--- src/rtl/fp_div_pkg.sv ---
// Shared state/class types and field helpers for the sequential FP divider.
// Helpers work on a 64-bit scratch word so one set serves every EXP_W/MAN_W.
package fp_div_pkg;

    localparam int unsigned MAX_W = 64;

    typedef enum logic [2:0] {IDLE, UNPACK, DIVIDE, ROUND, DONE} state_t;
    typedef enum logic [1:0] {ZERO, NORM, INF, NAN} op_class_t;

    function automatic int unsigned bias(input int unsigned exp_w);
        return (32'd1 << (exp_w - 1)) - 32'd1;
    endfunction

    function automatic logic [MAX_W-1:0] exp_ones(input int unsigned exp_w);
        return (MAX_W'(1) << exp_w) - MAX_W'(1);
    endfunction

    function automatic logic [MAX_W-1:0] qnan_word(input int unsigned exp_w,
                                                   input int unsigned man_w);
        return (exp_ones(exp_w) << man_w) | (MAX_W'(1) << (man_w - 1));
    endfunction

    function automatic logic [MAX_W-1:0] inf_word(input logic        sign,
                                                  input int unsigned exp_w,
                                                  input int unsigned man_w);
        return (MAX_W'(sign) << (exp_w + man_w)) | (exp_ones(exp_w) << man_w);
    endfunction

    // Subnormals classify as ZERO: the divider runs denormals-are-zero.
    function automatic op_class_t classify(input logic [MAX_W-1:0] exp_field,
                                           input logic             frac_nz,
                                           input int unsigned      exp_w);
        if (exp_field == '0)
            return ZERO;
        if (exp_field == exp_ones(exp_w))
            return frac_nz ? NAN : INF;
        return NORM;
    endfunction

endpackage

--- src/rtl/fp_div_iter_core.sv ---
// Restoring radix-2 significand divider: one quotient bit per cycle,
// MAN_W+3 bits total with the integer bit first, plus a remainder sticky.
module fp_div_iter_core
    import fp_div_pkg::*;
#(
    parameter int unsigned MAN_W = 23
) (
    input  logic             clk,
    input  logic             rst_n,
    input  logic             start,
    input  logic [MAN_W:0]   dividend,
    input  logic [MAN_W:0]   divisor,
    output logic [MAN_W+2:0] q,
    output logic             sticky,
    output logic             done
);

    localparam int unsigned STEPS = MAN_W + 3;
    localparam int unsigned CNT_W = $clog2(STEPS);

    logic [MAN_W+1:0] rem;
    logic [MAN_W+1:0] trial;
    logic [MAN_W+1:0] rem_next;
    logic [MAN_W:0]   dvs;
    logic [CNT_W-1:0] cnt;
    logic             busy;
    logic             fits;

    always_comb begin
        trial    = rem - {1'b0, dvs};
        fits     = (rem >= {1'b0, dvs});
        rem_next = fits ? trial : rem;
    end

    always_ff @(posedge clk) begin
        if (!rst_n) begin
            rem  <= '0;
            dvs  <= '0;
            q    <= '0;
            cnt  <= '0;
            busy <= 1'b0;
        end else if (start) begin
            rem  <= {1'b0, dividend};
            dvs  <= divisor;
            q    <= '0;
            cnt  <= CNT_W'(STEPS - 1);
            busy <= 1'b1;
        end else if (busy) begin
            // Partial remainder stays below 2*divisor, so the shift never loses a set bit.
            rem <= rem_next << 1;
            q   <= {q[MAN_W+1:0], fits};
            if (cnt == '0)
                busy <= 1'b0;
            else
                cnt <= cnt - 1'b1;
        end
    end

    assign sticky = |rem;
    assign done   = busy && (cnt == '0);

endmodule

--- src/rtl/fp_div_seq.sv ---
// Multi-cycle IEEE-754-style divider a/b with valid/ready on both sides,
// round-to-nearest-even, DAZ/FTZ and exception flags.
module fp_div_seq
    import fp_div_pkg::*;
#(
    parameter  int unsigned EXP_W = 8,
    parameter  int unsigned MAN_W = 23,
    localparam int unsigned W     = 1 + EXP_W + MAN_W
) (
    input  logic         clk,
    input  logic         rst_n,
    input  logic         in_valid,
    output logic         in_ready,
    input  logic [W-1:0] a,
    input  logic [W-1:0] b,
    output logic         out_valid,
    input  logic         out_ready,
    output logic [W-1:0] result,
    output logic         flag_invalid,
    output logic         flag_div_zero,
    output logic         flag_overflow,
    output logic         flag_underflow
);

    localparam logic [MAX_W-1:0]        QNAN_FULL = qnan_word(EXP_W, MAN_W);
    localparam logic [MAX_W-1:0]        INF_FULL  = inf_word(1'b0, EXP_W, MAN_W);
    localparam logic [W-1:0]            QNAN      = QNAN_FULL[W-1:0];
    localparam logic [W-2:0]            INF_MAG   = INF_FULL[W-2:0];
    localparam logic [EXP_W+1:0]        E_BIAS    = (EXP_W+2)'(bias(EXP_W));
    localparam logic signed [EXP_W+1:0] E_MAX     = {2'b00, {EXP_W{1'b1}}};
    localparam logic signed [EXP_W+1:0] E_ONE     = (EXP_W+2)'(1);

    state_t                  state;
    logic [W-1:0]            a_q;
    logic [W-1:0]            b_q;
    logic                    sign_q;
    logic signed [EXP_W+1:0] e_q;

    op_class_t               cls_a;
    op_class_t               cls_b;
    logic                    sign_ab;
    logic signed [EXP_W+1:0] e_calc;
    logic                    spec_hit;
    logic [W-1:0]            spec_res;
    logic                    spec_inv;
    logic                    spec_dz;

    logic                    core_start;
    logic                    core_done;
    logic                    core_sticky;
    logic [MAN_W+2:0]        core_q;

    logic [MAN_W+2:0]        norm_q;
    logic signed [EXP_W+1:0] e_n;
    logic signed [EXP_W+1:0] e_r;
    logic                    round_up;
    logic [MAN_W+1:0]        sig_r;
    logic [MAN_W-1:0]        frac_r;
    logic                    ovf;
    logic                    unf;
    logic [W-1:0]            round_res;

    // Operand classification and special-case resolution in priority order.
    always_comb begin
        cls_a    = classify(MAX_W'(a_q[W-2:MAN_W]), |a_q[MAN_W-1:0], EXP_W);
        cls_b    = classify(MAX_W'(b_q[W-2:MAN_W]), |b_q[MAN_W-1:0], EXP_W);
        sign_ab  = a_q[W-1] ^ b_q[W-1];
        e_calc   = $signed({2'b00, a_q[W-2:MAN_W]}) - $signed({2'b00, b_q[W-2:MAN_W]})
                   + $signed(E_BIAS);
        spec_hit = 1'b1;
        spec_res = '0;
        spec_inv = 1'b0;
        spec_dz  = 1'b0;
        if (cls_a == NAN || cls_b == NAN) begin
            spec_res = QNAN;
        end else if ((cls_a == ZERO && cls_b == ZERO) || (cls_a == INF && cls_b == INF)) begin
            spec_res = QNAN;
            spec_inv = 1'b1;
        end else if (cls_a == INF) begin
            spec_res = {sign_ab, INF_MAG};
        end else if (cls_b == ZERO) begin
            spec_res = {sign_ab, INF_MAG};
            spec_dz  = 1'b1;
        end else if (cls_a == ZERO || cls_b == INF) begin
            spec_res = {sign_ab, {(W-1){1'b0}}};
        end else begin
            spec_hit = 1'b0;
        end
    end

    assign core_start = (state == UNPACK) && !spec_hit;

    fp_div_iter_core #(
        .MAN_W(MAN_W)
    ) u_core (
        .clk      (clk),
        .rst_n    (rst_n),
        .start    (core_start),
        .dividend ({1'b1, a_q[MAN_W-1:0]}),
        .divisor  ({1'b1, b_q[MAN_W-1:0]}),
        .q        (core_q),
        .sticky   (core_sticky),
        .done     (core_done)
    );

    // Normalise, round to nearest even, then saturate to inf or flush to zero.
    always_comb begin
        if (core_q[MAN_W+2]) begin
            norm_q = core_q;
            e_n    = e_q;
        end else begin
            norm_q = {core_q[MAN_W+1:0], 1'b0};
            e_n    = e_q - E_ONE;
        end
        round_up = norm_q[1] & (norm_q[0] | core_sticky | norm_q[2]);
        sig_r    = {1'b0, norm_q[MAN_W+2:2]} + (MAN_W+2)'(round_up);
        if (sig_r[MAN_W+1]) begin
            frac_r = sig_r[MAN_W:1];
            e_r    = e_n + E_ONE;
        end else begin
            frac_r = sig_r[MAN_W-1:0];
            e_r    = e_n;
        end
        ovf = (e_r >= E_MAX);
        unf = !ovf && (e_r[EXP_W+1] || (e_r == '0));
        if (ovf)
            round_res = {sign_q, INF_MAG};
        else if (unf)
            round_res = {sign_q, {(W-1){1'b0}}};
        else
            round_res = {sign_q, e_r[EXP_W-1:0], frac_r};
    end

    always_ff @(posedge clk) begin
        if (!rst_n) begin
            state          <= IDLE;
            in_ready       <= 1'b1;
            out_valid      <= 1'b0;
            result         <= '0;
            flag_invalid   <= 1'b0;
            flag_div_zero  <= 1'b0;
            flag_overflow  <= 1'b0;
            flag_underflow <= 1'b0;
            a_q            <= '0;
            b_q            <= '0;
            sign_q         <= 1'b0;
            e_q            <= '0;
        end else begin
            case (state)
                IDLE: begin
                    if (in_valid && in_ready) begin
                        a_q      <= a;
                        b_q      <= b;
                        in_ready <= 1'b0;
                        state    <= UNPACK;
                    end
                end
                UNPACK: begin
                    sign_q <= sign_ab;
                    e_q    <= e_calc;
                    if (spec_hit) begin
                        result        <= spec_res;
                        flag_invalid  <= spec_inv;
                        flag_div_zero <= spec_dz;
                        state         <= DONE;
                    end else begin
                        state <= DIVIDE;
                    end
                end
                DIVIDE: begin
                    if (core_done)
                        state <= ROUND;
                end
                ROUND: begin
                    result         <= round_res;
                    flag_overflow  <= ovf;
                    flag_underflow <= unf;
                    out_valid      <= 1'b1;
                    state          <= DONE;
                end
                DONE: begin
                    // Special cases enter with out_valid low; it rises one edge later.
                    if (out_valid && out_ready) begin
                        out_valid      <= 1'b0;
                        flag_invalid   <= 1'b0;
                        flag_div_zero  <= 1'b0;
                        flag_overflow  <= 1'b0;
                        flag_underflow <= 1'b0;
                        in_ready       <= 1'b1;
                        state          <= IDLE;
                    end else begin
                        out_valid <= 1'b1;
                    end
                end
                default: state <= IDLE;
            endcase
        end
    end

endmodule

--- config.mk ---
export PLATFORM = ihp-sg13g2
export DESIGN_NAME = fp_div_seq
export DESIGN_NICKNAME = d
export VERILOG_FILES = /design/src/rtl/fp_div_pkg.sv /design/src/rtl/fp_div_iter_core.sv /design/src/rtl/fp_div_seq.sv
export SDC_FILE = /design/constraint.sdc
export NUM_CORES = 1
export LEC_CHECK = 0
export ABC_AREA = 1
export BUFFER_PORTS_ARGS = -buffer_cell sg13g2_buf_2
export CAP_MARGIN = 5
export CORE_MARGIN = 20
export CORE_UTILIZATION = 30
export DETAILED_ROUTE_END_ITERATION = 8
export SYNTH_ARGS = -nofsm -noshare
export SYNTH_HDL_FRONTEND = slang
export SYNTH_HIERARCHICAL = 1
export SYNTH_SLANG_ARGS = --single-unit
--- constraint.sdc ---
create_clock -name clk -period 3.89 [get_ports clk]
set_clock_uncertainty 0.15 [all_clocks]
set_input_delay 0.389 -clock clk [delete_from_list [all_inputs] [get_ports clk]]
set_output_delay 0.389 -clock clk [all_outputs]
set_load 0.05 [all_outputs]
==> results.json, run 1 <==
{
  "drv_fanout": 1,
  "yosys_warnings": 4,
  "drv_slew": 0,
  "overflow": 0,
  "multiInputGateArea_mm2": 0.009292,
  "yosysTopAreaCell": "dfrbpq_1",
  "place_ws_ps": -32.23,
  "critical_path.slowest_cell": "dfrbpq_2",
  "cpMostUsedCell": "nor3_2",
  "synthTopCellsByCount": "a21oi_1 (225), inv_1 (204), dfrbpq_1 (197), o21ai_1 (156), nand2_1 (136)",
  "n_fill_cell": 4506,
  "setup_viol": 0,
  "core_mm2": 0.06898,
  "register_area_mm2": 0.009653,
  "cts.path.max_buffers": 3,
  "fin_crit_sh": 0.9186,
  "antenna_found_initial": 0,
  "finalCriticalPeriod_ps": 3573,
  "ioPinCount": 106,
  "port_buffers": 105,
  "syn-instance-count": 1470,
  "clock_latency_ps": 390,
  "synth.area.top_cells": "dfrbpq_1 (46%), a21oi_1 (9.7%), o21ai_1 (6.7%)",
  "num-nets-final": 1934,
  "cap_violations": 0,
  "dp.final_hpwl_um": 33750,
  "hp-class": "primary input to flip-flop",
  "yosysMostFrequentCell": "a21oi_1",
  "metal2_length_um": 22750,
  "netlist_area_mm2": 0.02101,
  "cp_max_fo": 8,
  "die_area_mm2": 0.09282,
  "num_rows": 69,
  "relSlewSlack": 0.7542,
  "tightestPinTransition_ps": 616.3,
  "drtAntennaViolNets": 0,
  "crit_arrival_ps": 3680,
  "grt.total_usage": 0.05890,
  "run_status": "finished with violations",
  "dr.pass1.iters": 4,
  "path_class": "flip-flop to flip-flop",
  "hold_viol": 0,
  "fmax_ghz": 0.2798,
  "tritoncts": "done",
  "num_tap_cells": 0,
  "initial_core_util": 0.3046,
  "use_metal3": 0.09339,
  "drive_gt1_frac": 0.1316,
  "synth_top_cell_area_share": 0.4593,
  "first_iter_violations": 479,
  "clockRootBuffer": "buf_8",
  "wl_metal3_um": 17950,
  "grt_pass1_vias": 10398,
  "timing.final.ws_setup_ps": 316.6,
  "wirelength_um": 41830,
  "wl_metal4_um": 1132,
  "die_y_um": 304.7,
  "critPathLaunchType": "flip-flop",
  "crit_path_cell_trace": "buf_2 -> nand2_1 -> and2_1 -> nor3_2 -> nand4_1 -> nor3_2 -> nand4_1 -> nor3_2 -> nand4_1 -> nor3_2 -> nand4_1 -> nor3_2 -> nand3_1 -> nor3_2 -> nand3_1 -> xor2_1 -> nand2_2 -> nor2b_2 -> buf_4 -> buf_2 -> nand3_1 -> a21oi_1",
  "ys_types": 40,
  "ys.flop_type": "dfrbpq_1",
  "htreeDepth": 5,
  "synth-seq-cells": 197,
  "use_metal4": 0.0002750,
  "worstSetupEndpointType": "flip-flop",
  "busiest_layer": "Metal2",
  "die_w_um": 304.7,
  "area_delta_synth_final_pct": 18.93,
  "metal2_usage": 0.1475,
  "via_count": 10303,
  "syn_area_per_cell_um2": 14.30,
  "worstPathRequired_ps": 4000,
  "gp_congestion": 0.5012,
  "grt_max_degree": 17,
  "synth_seq_area_share": 0.4593,
  "grt_pass1_wl_um": 65930,
  "cts_sinks": 197,
  "final_area_mm2": 0.02499,
  "violations": "fanout limit",
  "cts_buffers": 49,
  "clkTransAtPathRegs_ps": 30,
  "wl_per_cell_um": 22.38,
  "num_antenna_cells": 0,
  "drc": 0,
  "max_stage_delay_ps": 260,
  "placed_area_mm2": 0.02332,
  "viasPerCell": 5.513
}
metal layers:
metal / up-vias / share of wire
Metal1: 5618 / -
Metal2: 4500 / 0.54
Metal3: 185 / 0.43
Metal4: 0 / 0.027
Metal5: - / 0
worst paths after layout:
kind                                   from                        end  slack, ps  cells after the start
setup / recovery  u_core/q[25]$_SDFFE_PP0P_    result[12]$_SDFFE_PN0P_        320                     22
hold / removal                         b[9]        b_q[9]$_SDFFE_PN0P_         60                      3
setup reg to reg  u_core/q[25]$_SDFFE_PP0P_    result[12]$_SDFFE_PN0P_        320                     22
hold reg to reg   flag_invalid$_SDFFE_PN0P_  flag_invalid$_SDFFE_PN0P_        140                      2
worst max-delay path: cells and delay by family (launching register included):
| kind | cells | cell delay, ps |
|---|---|---|
| simple gates | 17 | 2350 |
| flops | 1 | 260 |
| compound gates | 1 | 80 |
| xor+xnor | 1 | 190 |
| buf+inv | 3 | 400 |
cell families (layout without fill, tap and decap cells):
| logic type | count (synthesis) | in the layout | share of synthesized area |
|---|---|---|---|
| and+or+nand+nor | 476 | 476 | 0.1989 |
| muxes | 1 | 1 | 0.0008635 |
| DFF | 197 | 197 | 0.4593 |
| other | 2 | 199 | 0.0006908 |
| AOI/OAI and AO/OA | 437 | 437 | 0.1967 |
| xor gates and xnor gates | 66 | 66 | 0.04559 |
| buffers and inverters | 291 | 493 | 0.09792 |
layout by cell type (no fill, tap or decap), types with 2 or more instances in the layout:
master / instances
a21oi_1: 225
inv_1: 209
tiehi: 199
dfrbpq_1: 196
o21ai_1: 156
nand2_1: 136
buf_1: 121
buf_2: 107
nor2_1: 81
nand3_1: 74
nand2_2: 55
xnor2_1: 48
a22oi_1: 34
nand2b_1: 33
buf_8: 33
nor3_1: 25
nand4_1: 21
xor2_1: 18
buf_16: 16
a21oi_2: 14
nor4_1: 13
nor2b_1: 13
nor3_2: 7
a21o_1: 6
nor2_2: 4
nand3b_1: 3
and2_1: 3
nor2b_2: 2
or2_1: 2
a221oi_1: 2
inv_4: 2
through the flow:
step / setup TNS, ps / utilization / hold WS (ps) / cells
4_1_cts: 0 / 0.3603 / 25.02 / 1852
6_report: 0 / 0.3623 / 56.41 / 1869
3_5_place_dp: -120.3 / 0.3380 / 136.2 / 1798
3_3_place_gp: 0 / 0.3380 / 129.7 / 1798
5_1_grt: -11.29 / 0.3623 / 7.102 / 1869
2_1_floorplan: 0 / - / 117.1 / 1667
cell type report:
| type | instances | area share |
|---|---|---|
| Sequential cell | 197 | 0.3862 |
| Multi-Input combinational cell | 980 | 0.3718 |
| Timing Repair Buffer | 230 | 0.07521 |
| Clock buffer | 49 | 0.06019 |
| Tie cell | 199 | 0.05779 |
| Inverter | 209 | 0.04770 |
| Clock inverter | 5 | 0.001089 |
flip-flops by register name, summed over array words and instances, names as in the netlist, 3 cells and up:
name	count
a_q	32
b_q	32
e_q	10
result	32
state	3
u_core/cnt	5
u_core/dvs	24
u_core/q	26
u_core/rem	25
timing repair:
action,CTS,global route
endpoints found under the hold margin,0,1
endpoints found under the setup margin,8,16
hold buffers,0,1
pin swaps,0,7
setup buffers,0,16
resized for setup,1,2
Power of run 1 is not shown: default switching activity piles up to over one toggle a cycle in this logic, so the estimate is an artifact.
==> inputs of run 2 (changes only) <==
Settings changed: CORE_UTILIZATION 30 to 60, PLACE_DENSITY set to 0.82, RECOVER_POWER set to 25.
==> run 2 against run 1 <==
The run still ends with fanout limit unresolved. Highest routed layer unchanged. Sequential share of layout area increased by 0.062 points. Die area decreased by 44%. Core utilization increased by 37 points. Worst hold slack improved by 14 ps. Maximum frequency decreased by 3.6%. Global-route usage increased by 4.4 points. Cell area decreased by 0.16%. Worst setup slack got worse by 130 ps.
==> results.json, run 2 (same netlist as run 1, synthesis figures left out) <==
{
  "cp_top_family": "simple AND/OR/NAND/NOR gates",
  "fin_crit_sh": 0.9526,
  "mostFrequentLayoutCell": "a21oi_1",
  "die_w_um": 227.1,
  "tightestPinTransition_ps": 486.6,
  "first_iter_violations": 574,
  "ioPinCount": 106,
  "initial_core_util": 0.6203,
  "cap_violations": 0,
  "via_count": 10618,
  "setup_viol": 0,
  "drtAntennaViolNets": 0,
  "cts.path.max_buffers": 3,
  "critPathLaunchType": "flip-flop",
  "violations": "fanout limit",
  "dp.cells": 1789,
  "antenna_found_initial": 0,
  "tritoncts": "done",
  "cp_max_fo": 6,
  "max_stage_delay_ps": 270,
  "largestRegisters": "a_q: 32 flops, b_q: 32 flops, result: 32 flops",
  "port_buffers": 105,
  "cts_hold_buf": 0,
  "drv_fanout": 1,
  "register_area_mm2": 0.009653,
  "viasPerCell": 5.687,
  "cts_sinks": 197,
  "num_rows": 48,
  "metal2_length_um": 20840,
  "worstPathRequired_ps": 3980,
  "num-nets-final": 1932,
  "area_delta_synth_final_pct": 18.74,
  "drc": 0,
  "cpMostUsedCell": "nor3_2",
  "finalCriticalPeriod_ps": 3706,
  "relSlewSlack": 0.8059,
  "num_antenna_cells": 0,
  "htreeDepth": 5,
  "layout_common_cells": "a21oi_1 (225), inv_1 (209), tiehi (199)",
  "setup_tns_ps": 0,
  "multiInputGateArea_mm2": 0.009295,
  "clkTransAtPathRegs_ps": 30,
  "hold_viol": 0,
  "n_fill_cell": 1585,
  "critical_path.slowest_cell": "dfrbpq_2",
  "crit_arrival_ps": 3800,
  "wl_metal3_um": 17690,
  "die_area_mm2": 0.05159,
  "worstSetupEndpointType": "flip-flop",
  "wirelength_um": 40210,
  "path_class": "flip-flop to flip-flop",
  "dp.final_hpwl_um": 31450,
  "core_mm2": 0.03388,
  "grt_pass1_wl_um": 64070,
  "overflow": 0,
  "cts_buffers": 49,
  "top_layer_used": "Metal4",
  "wl_per_cell_um": 21.54,
  "clockRootBuffer": "buf_8",
  "run_status": "finished with violations",
  "fmax_ghz": 0.2699,
  "path_buf_inv": 6,
  "clock_latency_ps": 380,
  "dr.pass1.iters": 5,
  "gp_congestion": 0.5442,
  "grt_max_degree": 17,
  "wl_metal4_um": 1687,
  "hp-class": "primary input to flip-flop",
  "grt.total_usage": 0.1030,
  "grt_pass1_vias": 10282,
  "die_y_um": 227.1,
  "num_tap_cells": 0,
  "drive_gt1_frac": 0.1152,
  "stdcell_count": 1867,
  "drv_slew": 0
}
==> run 2: cell types whose count changed in the layout (fill, tap and decap cells not counted) <==
cell | previous run | this run
dlygate4sd3_1 | 1 | 0
nor2b_1 | 13 | 12
buf_4 | 1 | 0
buf_2 | 107 | 73
buf_1 | 121 | 152
nor2b_2 | 2 | 3
buf_8 | 33 | 36
==> run 2: repair_timing <==
item,in CTS,in global routing
gates resized for setup,1,9
pin swaps,1,11
hold endpoints to repair,0,0
setup buffers,2,23
endpoints found under the setup margin,22,30
==> run 2: path summary, 6_finish.rpt <==
kind	start	cells past startpoint	endpoint	slack, ps
worst max-delay path	u_core/q[25]$_SDFFE_PP0P_	27	result[11]$_SDFFE_PN0P_	180
worst min-delay path	b[30]	3	b_q[30]$_SDFFE_PN0P_	70
worst max register to register	u_core/q[25]$_SDFFE_PP0P_	27	result[11]$_SDFFE_PN0P_	180
worst min register to register	sign_q$_SDFFE_PN0P_	2	sign_q$_SDFFE_PN0P_	140
==> run 2: cell type report <==
cell class                      count  share of cell area
Clock inverter                      5            0.001091
Inverter                          209             0.04777
Timing Repair Buffer              228             0.07359
Sequential cell                   197              0.3869
Multi-Input combinational cell    980              0.3725
Tie cell                          199             0.05788
Clock buffer                       49             0.06028
==> run 2: per-layer routing <==
layer   GRT usage  up-vias
Metal2     0.2605     4711
Metal5          0        -
Metal4          0        0
Metal3     0.1623      289
Metal1          -     5618
==> run 2: worst register-to-register path, stage by stage, from the launching register on <==
cell,delay (ps)
dfrbpq_2,270
buf_2,130
nand2_1,60
nand2_2,50
nand2_2,80
nor3_2,100
nand4_1,180
nor3_2,160
nand4_1,200
nor3_2,180
nand4_1,140
buf_2,110
nor3_2,140
nand4_1,200
nor3_2,160
nand3_1,140
buf_2,110
nor3_2,100
nand3_1,160
buf_1,120
nand2_2,50
nand3_1,140
nand2_2,110
nor2b_2,50
buf_8,80
buf_2,90
nand3_1,50
a21oi_1,70
==> run 2: through the flow <==
stage | utilization | hold slack (ps) | area, um2 | setup slack [ps]
final | 0.7365 | 70.01 | 24950 | 184.3
after floorplan | - | 117.1 | 22440 | 682.5
after global routing | 0.7365 | 46.36 | 24950 | -110.8
after global placement | 0.6864 | 129.2 | 23250 | 119.7
after CTS | 0.7321 | 45.65 | 24800 | 72.76
after detailed placement | 0.6864 | 130.2 | 23250 | -192.8
Power of run 2 is left out for the same reason.
